File: config.mk
export PLATFORM = ihp-sg13g2
export DESIGN_NAME = truth_table_extractor
export DESIGN_NICKNAME = d
export VERILOG_FILES = /design/src/rtl/truth_table_extractor.sv
export SDC_FILE = /design/constraint.sdc
export NUM_CORES = 1
export LEC_CHECK = 0
export ABC_AREA = 1
export BUFFER_PORTS_ARGS = -buffer_cell sg13g2_buf_2
export CAP_MARGIN = 20
export CORE_MARGIN = 25
export CORE_UTILIZATION = 50
export DETAILED_ROUTE_END_ITERATION = 16
export PLACE_DENSITY = 0.73
export SYNTH_ARGS = -nofsm -noshare
export SYNTH_HDL_FRONTEND = slang
export SYNTH_SLANG_ARGS = --single-unit
File: constraint.sdc
create_clock -name clk -period 1.9 [get_ports clk]
set_input_delay 0.095 -clock clk [delete_from_list [all_inputs] [get_ports clk]]
set_output_delay 0.095 -clock clk [all_outputs]
set_load 0.02 [all_outputs]
File: src/rtl/truth_table_extractor.sv
// Sweeps an N-input combinational function through all 2^N vectors in ascending order,
// captures its truth table and ones-count, and compares the table against EXPECT.
module truth_table_extractor #(
  parameter int unsigned         N      = 4,
  parameter int unsigned         SETTLE = 1,
  parameter logic [(1<<N)-1:0]   EXPECT = 16'h7F77
) (
  input  logic              clk,
  input  logic              rst,
  input  logic              start,
  output logic [N-1:0]      vec,
  input  logic              f_in,
  output logic              busy,
  output logic              done,
  output logic [(1<<N)-1:0] table_out,
  output logic [N:0]        ones,
  output logic              match
);

  typedef enum logic [1:0] {IDLE, HOLD, SAMPLE, DONE} state_t;

  state_t              state, state_nxt;
  logic [3:0]          cnt;
  logic                last;
  logic [(1<<N)-1:0]   tbl_nxt;

  assign last = (vec == '1);

  always_ff @(posedge clk) begin
    if (rst) state <= IDLE;
    else     state <= state_nxt;
  end

  always_comb begin
    state_nxt = state;
    case (state)
      IDLE:    if (start) state_nxt = HOLD;
      HOLD:    if (cnt == '0) state_nxt = SAMPLE;
      SAMPLE:  state_nxt = last ? DONE : HOLD;
      DONE:    state_nxt = IDLE;
      default: state_nxt = IDLE;
    endcase
  end

  always_comb begin
    busy = (state == HOLD) || (state == SAMPLE);
    done = (state == DONE);
  end

  always_comb begin
    tbl_nxt      = table_out;
    tbl_nxt[vec] = f_in;
  end

  // match is resolved on the final SAMPLE edge so it is already valid during DONE.
  always_ff @(posedge clk) begin
    if (rst) begin
      vec       <= '0;
      cnt       <= '0;
      table_out <= '0;
      ones      <= '0;
      match     <= 1'b0;
    end else begin
      case (state)
        IDLE: begin
          if (start) begin
            vec       <= '0;
            cnt       <= 4'(SETTLE);
            table_out <= '0;
            ones      <= '0;
            match     <= 1'b0;
          end
        end
        HOLD: begin
          if (cnt != '0) cnt <= cnt - 4'd1;
        end
        SAMPLE: begin
          table_out <= tbl_nxt;
          ones      <= ones + (N+1)'(f_in);
          if (!last) begin
            vec <= vec + N'(1);
            cnt <= 4'(SETTLE);
          end else begin
            match <= (tbl_nxt == EXPECT);
          end
        end
        default: ;
      endcase
    end
  end

endmodule

==> impl_results.md, run 1 <==
- Status: completed
- Worst-path clk slew: approximately 0.04 ns
- P_sw: about 240 µW
- Post-DP HPWL: roughly 5000 µm
- Max frequency: a little under 800 MHz
- Design area: approximately 4100 µm²
- Mapped Cells: 252
- ANT cells: 0
- Internal power: 1.126 mW
- Avg Cell Area, Syn: about 14 µm²
- DRT antenna net count: 0
- Post_cts resized: 0
- Pwr dens: 336.1 nW/µm²
- Pins Over Slew Limit: 0
- Critical path arrival: ~1.4 ns
- CTS tree: done
- IO Port Bufs: 31
- R2R depth: 6
- Critical path depth: 6
- Worst Max-Slew Pin Slew: 0.3422 ns
- Max Clock Skew: 0.006294 ns
- CP Cell Sequence: inv_1 -> nor2_1 -> buf_1 -> buf_1 -> nand3_1 -> a21oi_1
- Switching portion of total power: 17.43%
- Routed wire length: around 6300 µm
- Cell mode on critical path: buf_1
- Max_cap viols: 0
- GRT Total Usage: 5.142%
- R2r endpoint: table_out[2]
- Number of max-fanout violations in the final report: 0
- Synthesis-stage register bit count: 32
- Placer congestion estimate: 0.4860
- Hold_ws: between 0.1 and 0.15 ns
- DP Worst Slack: 0.6147 ns
- Final core occ: ~62%
- RSZ-0062 raised after global routing: no
- Post-synth cell types: 24
- DR vias: between 1500 and 2000
- Placed Cells: approximately 310
- Layout Cells excl Fill: between 300 and 400
- DR vias/cell: 5.204
- CTS Buf Count: 9
- R2R Path Start: state[1]
- Die area: between 15000 and 20000 µm²
- FP Rows: 21
- Reg2reg setup slack: slightly above 0.6 ns
- Die Y: 132.7 µm
- Worst Setup EP: table_out[2]
- Slowest cell on the critical path: nor2_1
- Final Hold Viols: 0
- Final period utilization: between 60% and 70%
- Crit Path Class: reg -> reg
- Pin count of the biggest net entering global routing: 9
- Setup-failing EPs final: 0
- Fin nets: 330
- Clk root buf: buf_4
- Drt first-iter violations: 90
- Hold Crit Class: in -> reg
- Fin Setup TNS: 0 ns
- Tapcells inserted: 0
- Comb pwr share: under 10%
- Pwr Total: 1.364 mW
- Layout cell share with drive strength beyond 1: roughly 22%
- Clk buf depth: 2
- Seq/Total Area, Yosys: approximately 46%
- Area Growth Syn to Fin: 18.75%
- TritonRoute pass-1 iters: 4
- Type of origin of the critical path: register
- WP data required: roughly 2 ns
- Post CTS Setup Buffer Count: 0
- GRT overflow: 0
- Largest stage delay on the critical path: ~0.28 ns
- Htree depth: 3
- Initial Util: between 50% and 60%
- Worst path bufs/invs: 3
- Vias in the first global route: roughly 1600
- # DRC: 0
- Setup WS post-layout: 0.6080 ns
- CTS Sinks: 32
- Clock power frac: around 24%
- Placed inst area: 3910 µm²
- Max rail drop VDD: ~6.1 mV
- Post-route minimum period: 1.292 ns
- Clk Latency, worst-skew pair: ~0.23 ns
- Crit-path max FO: 8
- Chip width: 132.7 µm
- Worst rel slew slack: 86.35%
- Reg power frac: roughly two thirds
- Leakage Power: about 160 nW
- Mapped cell area: 3417 µm²
- Top-level I/O count: 32
- Core ar.: 6516 µm²
- Yosys warnings: 1
- First-pass GRT wire length: around 10000 µm
- Initial antenna violation count: 0
- CP delay by family, top: buffers and inverters
- Worst Setup End Kind: register
- Crit path from: state[1]
- Avg WL per Cell: slightly below 20 µm
-- cells in the mapped netlist, drive strengths merged --
library cell   n  area [µm²]
a221oi         2       29.03
nor2          32       279.4
inv           25       152.4
nand2         72       547.9
and3           1       12.70
dfrbpq        32        1568
a22oi          4       43.39
a21oi         25       232.2
o21ai         11       99.79
nand2b         7       79.83
xor2           1       14.52
tiehi          1       7.258
buf            9       78.02
nor2b          1       9.072
nor3           5       45.36
nand3         24       217.7
-- tightest hold or removal path: stages --
cell and delay [ns]:
buf_2 0.10, a21oi_1 0.09, nor3_1 0.04
-- power by group through the flow --
stage               Sequential, mW  Combinational, mW  Clock [mW]
finish                       0.934             0.0988       0.330
CTS                          0.934             0.0980       0.340
global placement             0.944             0.0961           0
detailed placement           0.944             0.0977           0
global route                 0.934              0.113       0.373
floorplan                    0.945             0.0693           0
-- cells in the final DEF, fill, tap and decap left out, types with 2 or more instances in the layout --
cell      count
nand3_1      24
buf_1         9
nor2_1       19
a21oi_1      24
buf_4         9
buf_2        31
inv_2         6
nand2b_1      4
tiehi        32
nand2_1      65
a22oi_1       4
nand2b_2      3
nand2_2       7
nor3_1        5
o21ai_1      11
inv_1        18
dfrbpq_1     32
nor2_2       13
a221oi_1      2
-- routing by layer --
layer	global-route usage, %	wire length, µm
Metal4	0	114
Metal2	13.68	3508
Metal3	7.592	2652
Metal5	0	0
-- area by class of cell --
type | instances | area (µm²)
Timing Repair Buffer | 41 | 362.9
Tie cell | 32 | 232.2
Multi-Input combinational cell | 185 | 1611
Sequential cell | 32 | 1568
Clock buffer | 9 | 130.6
Inverter | 25 | 152.4
Fill cell | 384 | 2459
-- state kept, by name, indices dropped and copies added (netlist names) --
register / count
match: 1
ones: 5
cnt: 4
vec: 4
table_out: 16
state: 2
-- worst min path at each step --
stage | depth (start not counted) | end | slack [ns] | startpoint
final | 3 | ones[0] | 0.13 | f_in
after global routing | 3 | ones[0] | 0.11 | f_in
after CTS | 2 | match | 0.01 | rst
after detailed placement | 2 | match | 0.25 | rst
after global placement | 2 | match | 0.26 | rst
after floorplan | 2 | ones[0] | 0.23 | f_in
-- cells by family (layout without fill, tap and decap cells) --
group | Yosys count | after routing | share of synthesized area (%)
buf+inv | 34 | 75 | 6.745
xor+xnor | 1 | 1 | 0.4249
compound gates | 42 | 42 | 11.84
simple gates | 142 | 142 | 34.89
flops | 32 | 32 | 45.89
other cells | 1 | 32 | 0.2124
-- timing repair --
action,CTS,global route
hold endpoints to repair,0,1
hold buffers,0,1
endpoints found under the setup margin,0,0
(Power assumes the default switching activity.)
==> inputs of run 2 (changes only) <==
- clock period: 1.9 -> 1.2 ns (I/O delays scaled with it)
==> impl_results.md, run 2 (synthesized netlist as in run 1, its figures left out) <==
- Status: completed (unchanged)
- R2R depth: 8 (was 6)
- Avg WL per Cell: 20.40 µm (was 19.37 µm)
- CTS Sinks: 32 (unchanged)
- Crit-path max FO: 7 (was 8)
- Chip width: 132.7 µm (unchanged)
- Final core occ: 64.05% (was 62.27%)
- FP Rows: 21 (unchanged)
- DR vias/cell: 5.279 (was 5.204)
- TritonRoute pass-1 iters: 4 (unchanged)
- Type of origin of the critical path: register (unchanged)
- Tapcells inserted: 0 (unchanged)
- Core ar.: 6516 µm² (unchanged)
- RSZ-0062 raised after global routing: yes (was no)
- # DRC: 0 (unchanged)
- Area Growth Syn to Fin: 22.15% (was 18.75%)
- Worst Hold Launch: f_in (unchanged)
- Initial antenna violation count: 0 (unchanged)
- WL Metal2: 3845 µm (was 3508 µm)
- CP Cell Sequence: buf_1 -> nor2_2 -> nand2_2 -> o21ai_1 -> nand2_1 -> nor2_1 -> nand3_1 -> a21oi_1 (was inv_1 -> nor2_1 -> buf_1 -> buf_1 -> nand3_1 -> a21oi_1)
- Most common cell after layout, fill and taps aside: nand2_1 (unchanged)
- Max_cap viols: 0 (unchanged)
- Clk buf depth: 2 (unchanged)
- Pins Over Slew Limit: 0 (unchanged)
- Worst rel slew slack: 86.59% (was 86.35%)
- Max frequency: 874.7 MHz (was 774.0 MHz)
- Worst path bufs/invs: 1 (was 3)
- ANT cells: 0 (unchanged)
- Leakage Power: 159.0 nW (was 164.4 nW)
- DP Worst Slack: 0.02124 ns (was 0.6147 ns)
- Die area: 17600 µm² (unchanged)
- Critical path depth: 8 (was 6)
- Final Hold Viols: 0 (unchanged)
- Htree depth: 3 (unchanged)
- DR vias: 1779 (was 1686)
- DRT antenna net count: 0 (unchanged)
- Fin Setup TNS: 0 ns (unchanged)
- Final period utilization: 95.27% (was 68.00%)
- Internal power: 1.790 mW (was 1.126 mW)
- Max rail drop VDD: 6.228 mV (was 6.066 mV)
- CTS Buf Count: 9 (unchanged)
- Initial Util: 52.44% (unchanged)
- Crit Path Class: reg -> reg (unchanged)
- CTS tree: done (unchanged)
- Max layer used: Metal4 (unchanged)
- Worst Max-Slew Pin Slew: 0.3364 ns (was 0.3422 ns)
- Die Y: 132.7 µm (unchanged)
- Pin count of the biggest net entering global routing: 9 (unchanged)
- Top Registers: table_out (16), ones (5) (unchanged)
- Setup-failing EPs final: 0 (unchanged)
- Post-route minimum period: 1.143 ns (was 1.292 ns)
- Design area: 4173 µm² (was 4057 µm²)
- Top-level I/O count: 32 (unchanged)
- Pwr Total: 2.162 mW (was 1.364 mW)
- Leading cell types in the layout, fill and taps excluded: 65 x nand2_1, 35 x buf_2, 32 x tiehi (was 65 x nand2_1, 32 x dfrbpq_1, 32 x tiehi)
- Slowest cell on the critical path: dfrbpq_2 (was nor2_1)
- Clock power frac: 23.8% (was 24.2%)
- Placed inst area: 3943 µm² (was 3910 µm²)
- Hold_ws: 0.1043 ns (was 0.1286 ns)
- Largest stage delay on the critical path: 0.21 ns (was 0.28 ns)
- Placer congestion estimate: 0.4853 (was 0.4860)
- Critical path arrival: 1.24 ns (was 1.39 ns)
- Reg2reg setup slack: 0.06 ns (was 0.61 ns)
- Placed Cells: 318 (was 314)
- Layout cell share with drive strength beyond 1: 23.74% (was 21.91%)
- Number of max-fanout violations in the final report: 0 (unchanged)
- Setup WS post-layout: 0.05671 ns (was 0.6080 ns)
- Clk root buf: buf_4 (unchanged)
- GRT overflow: 0 (unchanged)
- Hold Crit Class: in -> reg (unchanged)
- Comb pwr share: 7.7% (was 7.2%)
- Layout Cells excl Fill: 337 (was 324)
- Fin nets: 343 (was 330)
- Drt first-iter violations: 117 (was 90)
- P_sw: 372.0 µW (was 237.7 µW)
- Crit path from: vec[1] (was state[1])
- GRT Total Usage: 5.593% (was 5.142%)
- Worst-path clk slew: 0.04 ns (about the same)
- Largest register FFs: 16 (unchanged)
- Switching portion of total power: 17.21% (was 17.43%)
- Top reg by flops: table_out (unchanged)
- Routed wire length: 6876 µm (was 6275 µm)
- R2R Path Start: vec[1] (was state[1])
- WP data required: 1.29 ns (was 2.00 ns)
- Post-DP HPWL: 5397 µm (was 5020 µm)
- Routed length on Metal4: 181 µm (was 114 µm)
- IO Port Bufs: 31 (unchanged)
- R2r endpoint: match (was table_out[2])
- Max Clock Skew: 0.002841 ns (was 0.006294 ns)
- Pwr dens: 518.1 nW/µm² (was 336.1 nW/µm²)
- Vias in the first global route: 1733 (was 1639)
- Reg power frac: 68.5% (about the same)
- First-pass GRT wire length: 10920 µm (was 9950 µm)
- Worst Setup EP: match (was table_out[2])
- Clk Latency, worst-skew pair: 0.22 ns (was 0.23 ns)
- CP delay by family, top: simple AND/OR/NAND/NOR gates (was buffers and inverters)
- Metal3 Wirelength: 2849 µm (was 2652 µm)
- Worst Setup End Kind: register (unchanged)
==> run 2: cell count changes in the layout (fill, tap and decap cells not counted), sizes merged <==
cell,previous run,this run
buf,49,62
==> run 2: tightest hold or removal path: stages <==
cell	delay (ns)
buf_2	0.10
a21oi_1	0.09
nor3_1	0.04
==> run 2: worst min-delay path by stage <==
stage / endpoint / cells after the start
after floorplan: ones[0] / 2
after global placement: table_out[12] / 2
after detailed placement: table_out[12] / 2
after CTS: ones[0] / 3
after global routing: ones[0] / 3
final: ones[0] / 3
==> run 2: final cells by class <==
class,instances,area [µm²]
Multi-Input combinational cell,185,1615
Inverter,25,156.0
Sequential cell,32,1575
Timing Repair Buffer,54,464.5
Fill cell,371,2342
Clock buffer,9,130.6
Tie cell,32,232.2
==> run 2: layer usage <==
metal	up-vias	GRT usage [%]
Metal5	-	0
Metal4	0	0
Metal3	39	8.417
Metal2	762	14.67
Metal1	978	-
==> run 2: power by group through the flow <==
| stage | combinational (mW) | clock [mW] | sequential [mW] |
|---|---|---|---|
| 2_1_floorplan | 0.110 | 0 | 1.50 |
| 3_3_place_gp | 0.161 | 0 | 1.49 |
| 3_5_place_dp | 0.162 | 0 | 1.49 |
| 4_1_cts | 0.164 | 0.534 | 1.48 |
| 5_1_grt | 0.191 | 0.589 | 1.48 |
| 6_report | 0.168 | 0.514 | 1.48 |
==> run 2: what timing repair did <==
action	in CTS	in global routing
hold buffers	1	0
endpoints found under the setup margin	0	4
gates resized for setup	0	7
endpoints found under the hold margin	1	0
setup buffers	0	9
==> inputs of run 3 (changes only) <==
- RECOVER_POWER: not set -> 25
==> impl_results.md, run 3 (synthesized netlist as in run 1, its figures left out) <==
- Status: completed (unchanged)
- DR vias/cell: 5.294 (was 5.279)
- Core ar.: 6516 µm² (unchanged)
- TritonRoute pass-1 iters: 4 (unchanged)
- Pins Over Slew Limit: 0 (unchanged)
- Clock power frac: 23.8% (about the same)
- Setup WS post-layout: 0.06528 ns (was 0.05671 ns)
- First-pass GRT wire length: 10920 µm (unchanged)
- Reg2reg setup slack: 0.07 ns (was 0.06 ns)
- Slowest cell on the critical path: dfrbpq_2 (unchanged)
- Avg WL per Cell: 20.37 µm (was 20.40 µm)
- Largest stage delay on the critical path: 0.22 ns (was 0.21 ns)
- WP data required: 1.29 ns (about the same)
- # DRC: 0 (unchanged)
- Metal3 Wirelength: 2858 µm (was 2849 µm)
- Max_cap viols: 0 (unchanged)
- Routed wire length: 6864 µm (was 6876 µm)
- Leakage Power: 159.0 nW (about the same)
- Initial antenna violation count: 0 (unchanged)
- Most common cell after layout, fill and taps aside: nand2_1 (unchanged)
- DP Worst Slack: 0.02124 ns (unchanged)
- Placed inst area: 3943 µm² (unchanged)
- IO Port Bufs: 31 (unchanged)
- Final Hold Viols: 0 (unchanged)
- Vias in the first global route: 1733 (unchanged)
- Worst rel slew slack: 86.58% (was 86.59%)
- Pwr dens: 521.1 nW/µm² (was 518.1 nW/µm²)
- Max rail drop VDD: 6.224 mV (was 6.228 mV)
- ANT cells: 0 (unchanged)
- CTS Sinks: 32 (unchanged)
- Comb pwr share: 7.7% (about the same)
- Fin nets: 343 (unchanged)
- DR vias: 1784 (was 1779)
- WL Metal2: 3829 µm (was 3845 µm)
- Clk Latency, worst-skew pair: 0.22 ns (about the same)
- FP Rows: 21 (unchanged)
- Area Growth Syn to Fin: 21.40% (was 22.15%)
- Worst Max-Slew Pin Slew: 0.3365 ns (was 0.3364 ns)
- CTS tree: done (unchanged)
- Initial Util: 52.44% (unchanged)
- Max Clock Skew: 0.002708 ns (was 0.002841 ns)
- Die area: 17600 µm² (unchanged)
- Post-route minimum period: 1.135 ns (was 1.143 ns)
- Worst-path clk slew: 0.04 ns (about the same)
- DRT antenna net count: 0 (unchanged)
- Design area: 4148 µm² (was 4173 µm²)
- Post-DP HPWL: 5397 µm (unchanged)
- Htree depth: 3 (unchanged)
- Hold Crit Class: in -> reg (unchanged)
- Switching portion of total power: 17.18% (was 17.21%)
- Internal power: 1.790 mW (about the same)
- Clk buf depth: 2 (unchanged)
- Routed length on Metal4: 175 µm (was 181 µm)
- GRT overflow: 0 (unchanged)
- Max layer used: Metal4 (unchanged)
- CTS Buf Count: 9 (unchanged)
- RSZ-0062 raised after global routing: yes (unchanged)
- Top reg by flops: table_out (unchanged)
- Largest register FFs: 16 (unchanged)
- Tapcells inserted: 0 (unchanged)
- Critical path arrival: 1.23 ns (was 1.24 ns)
- Type of origin of the critical path: register (unchanged)
- Reg power frac: 68.5% (about the same)
- Pin count of the biggest net entering global routing: 9 (unchanged)
- Crit Path Class: reg -> reg (unchanged)
- Top Registers: table_out (16), ones (5) (unchanged)
- Clk root buf: buf_4 (unchanged)
- Final period utilization: 94.56% (was 95.27%)
- GRT Total Usage: 5.593% (unchanged)
- Leading cell types in the layout, fill and taps excluded: 65 x nand2_1, 32 x tiehi, 32 x buf_1 (was 65 x nand2_1, 35 x buf_2, 32 x tiehi)
- Max frequency: 881.3 MHz (was 874.7 MHz)
- Drt first-iter violations: 120 (was 117)
- P_sw: 371.2 µW (was 372.0 µW)
- Setup-failing EPs final: 0 (unchanged)
- Layout cell share with drive strength beyond 1: 19.58% (was 23.74%)
- Worst Setup End Kind: register (unchanged)
- Die Y: 132.7 µm (unchanged)
- Top-level I/O count: 32 (unchanged)
- Number of max-fanout violations in the final report: 0 (unchanged)
- Chip width: 132.7 µm (unchanged)
- Placer congestion estimate: 0.4853 (unchanged)
- CP Cell Sequence: buf_1 -> nor2_2 -> nand2_2 -> o21ai_1 -> nand2_1 -> nor2_1 -> nand3_1 -> a21oi_1 (unchanged)
- Crit-path max FO: 7 (unchanged)
==> run 3: cell types whose count changed in the layout (fill, tap and decap cells not counted) <==
| cell | delta |
|---|---|
| buf_2 | -14 |
| buf_1 | +14 |
==> run 3: cell type report <==
cell class / count / area, µm²
tie: 32 / 232.2
fill: 376 / 2368
inverter: 25 / 156.0
multi-input combinational: 185 / 1615
sequential: 32 / 1575
clock buffer: 9 / 130.6
timing repair buffer: 54 / 439.1
==> run 3: critical path: cells and delay by family, from the launching register on <==
kind | cells | cell delay [ns]
and+or+nand+nor | 5 | 0.51
AOI/OAI and AO/OA | 2 | 0.19
DFF | 1 | 0.22
buffers and inverters | 1 | 0.09
==> run 3: power groups by stage <==
stage	registers, mW	logic, mW	clock network [mW]
after floorplan	1.50	0.110	0
after global placement	1.49	0.161	0
after detailed placement	1.49	0.162	0
after CTS	1.48	0.164	0.534
after global routing	1.48	0.191	0.589
final	1.48	0.167	0.514
==> run 3: per-layer routing <==
layer / GRT usage [%] / vias up
Metal2: 14.67 / 765
Metal3: 8.417 / 39
Metal4: 0 / 0
Metal1: - / 980
Metal5: 0 / -
==> run 3: path summary, 6_finish.rpt <==
path,startpoint,depth (start not counted),to
setup / recovery,vec[1],8,match
hold / removal,f_in,3,ones[0]
setup reg to reg,vec[1],8,match
hold reg to reg,cnt[3],2,cnt[3]
==> run 3: repair_timing <==
action,CTS,global route
endpoints found under the setup margin,0,4
gates resized for setup,0,7
hold buffers,1,0
endpoints found under the hold margin,1,0
setup buffers,0,9
==> run 3: per-stage QoR <==
step / util, % / setup TNS (ns) / total power, mW / hold slack (ns) / std cells
6_report: 63.66 / 0 / 2.161 / 0.1038 / 337
5_1_grt: 63.66 / -0.02294 / 2.260 / 0.08437 / 337
4_1_cts: 62.77 / 0 / 2.176 / 0.09176 / 328
3_5_place_dp: 60.51 / 0 / 1.656 / 0.2314 / 318
3_3_place_gp: 60.51 / 0 / 1.655 / 0.2327 / 318
2_1_floorplan: - / 0 / 1.606 / 0.1970 / 283
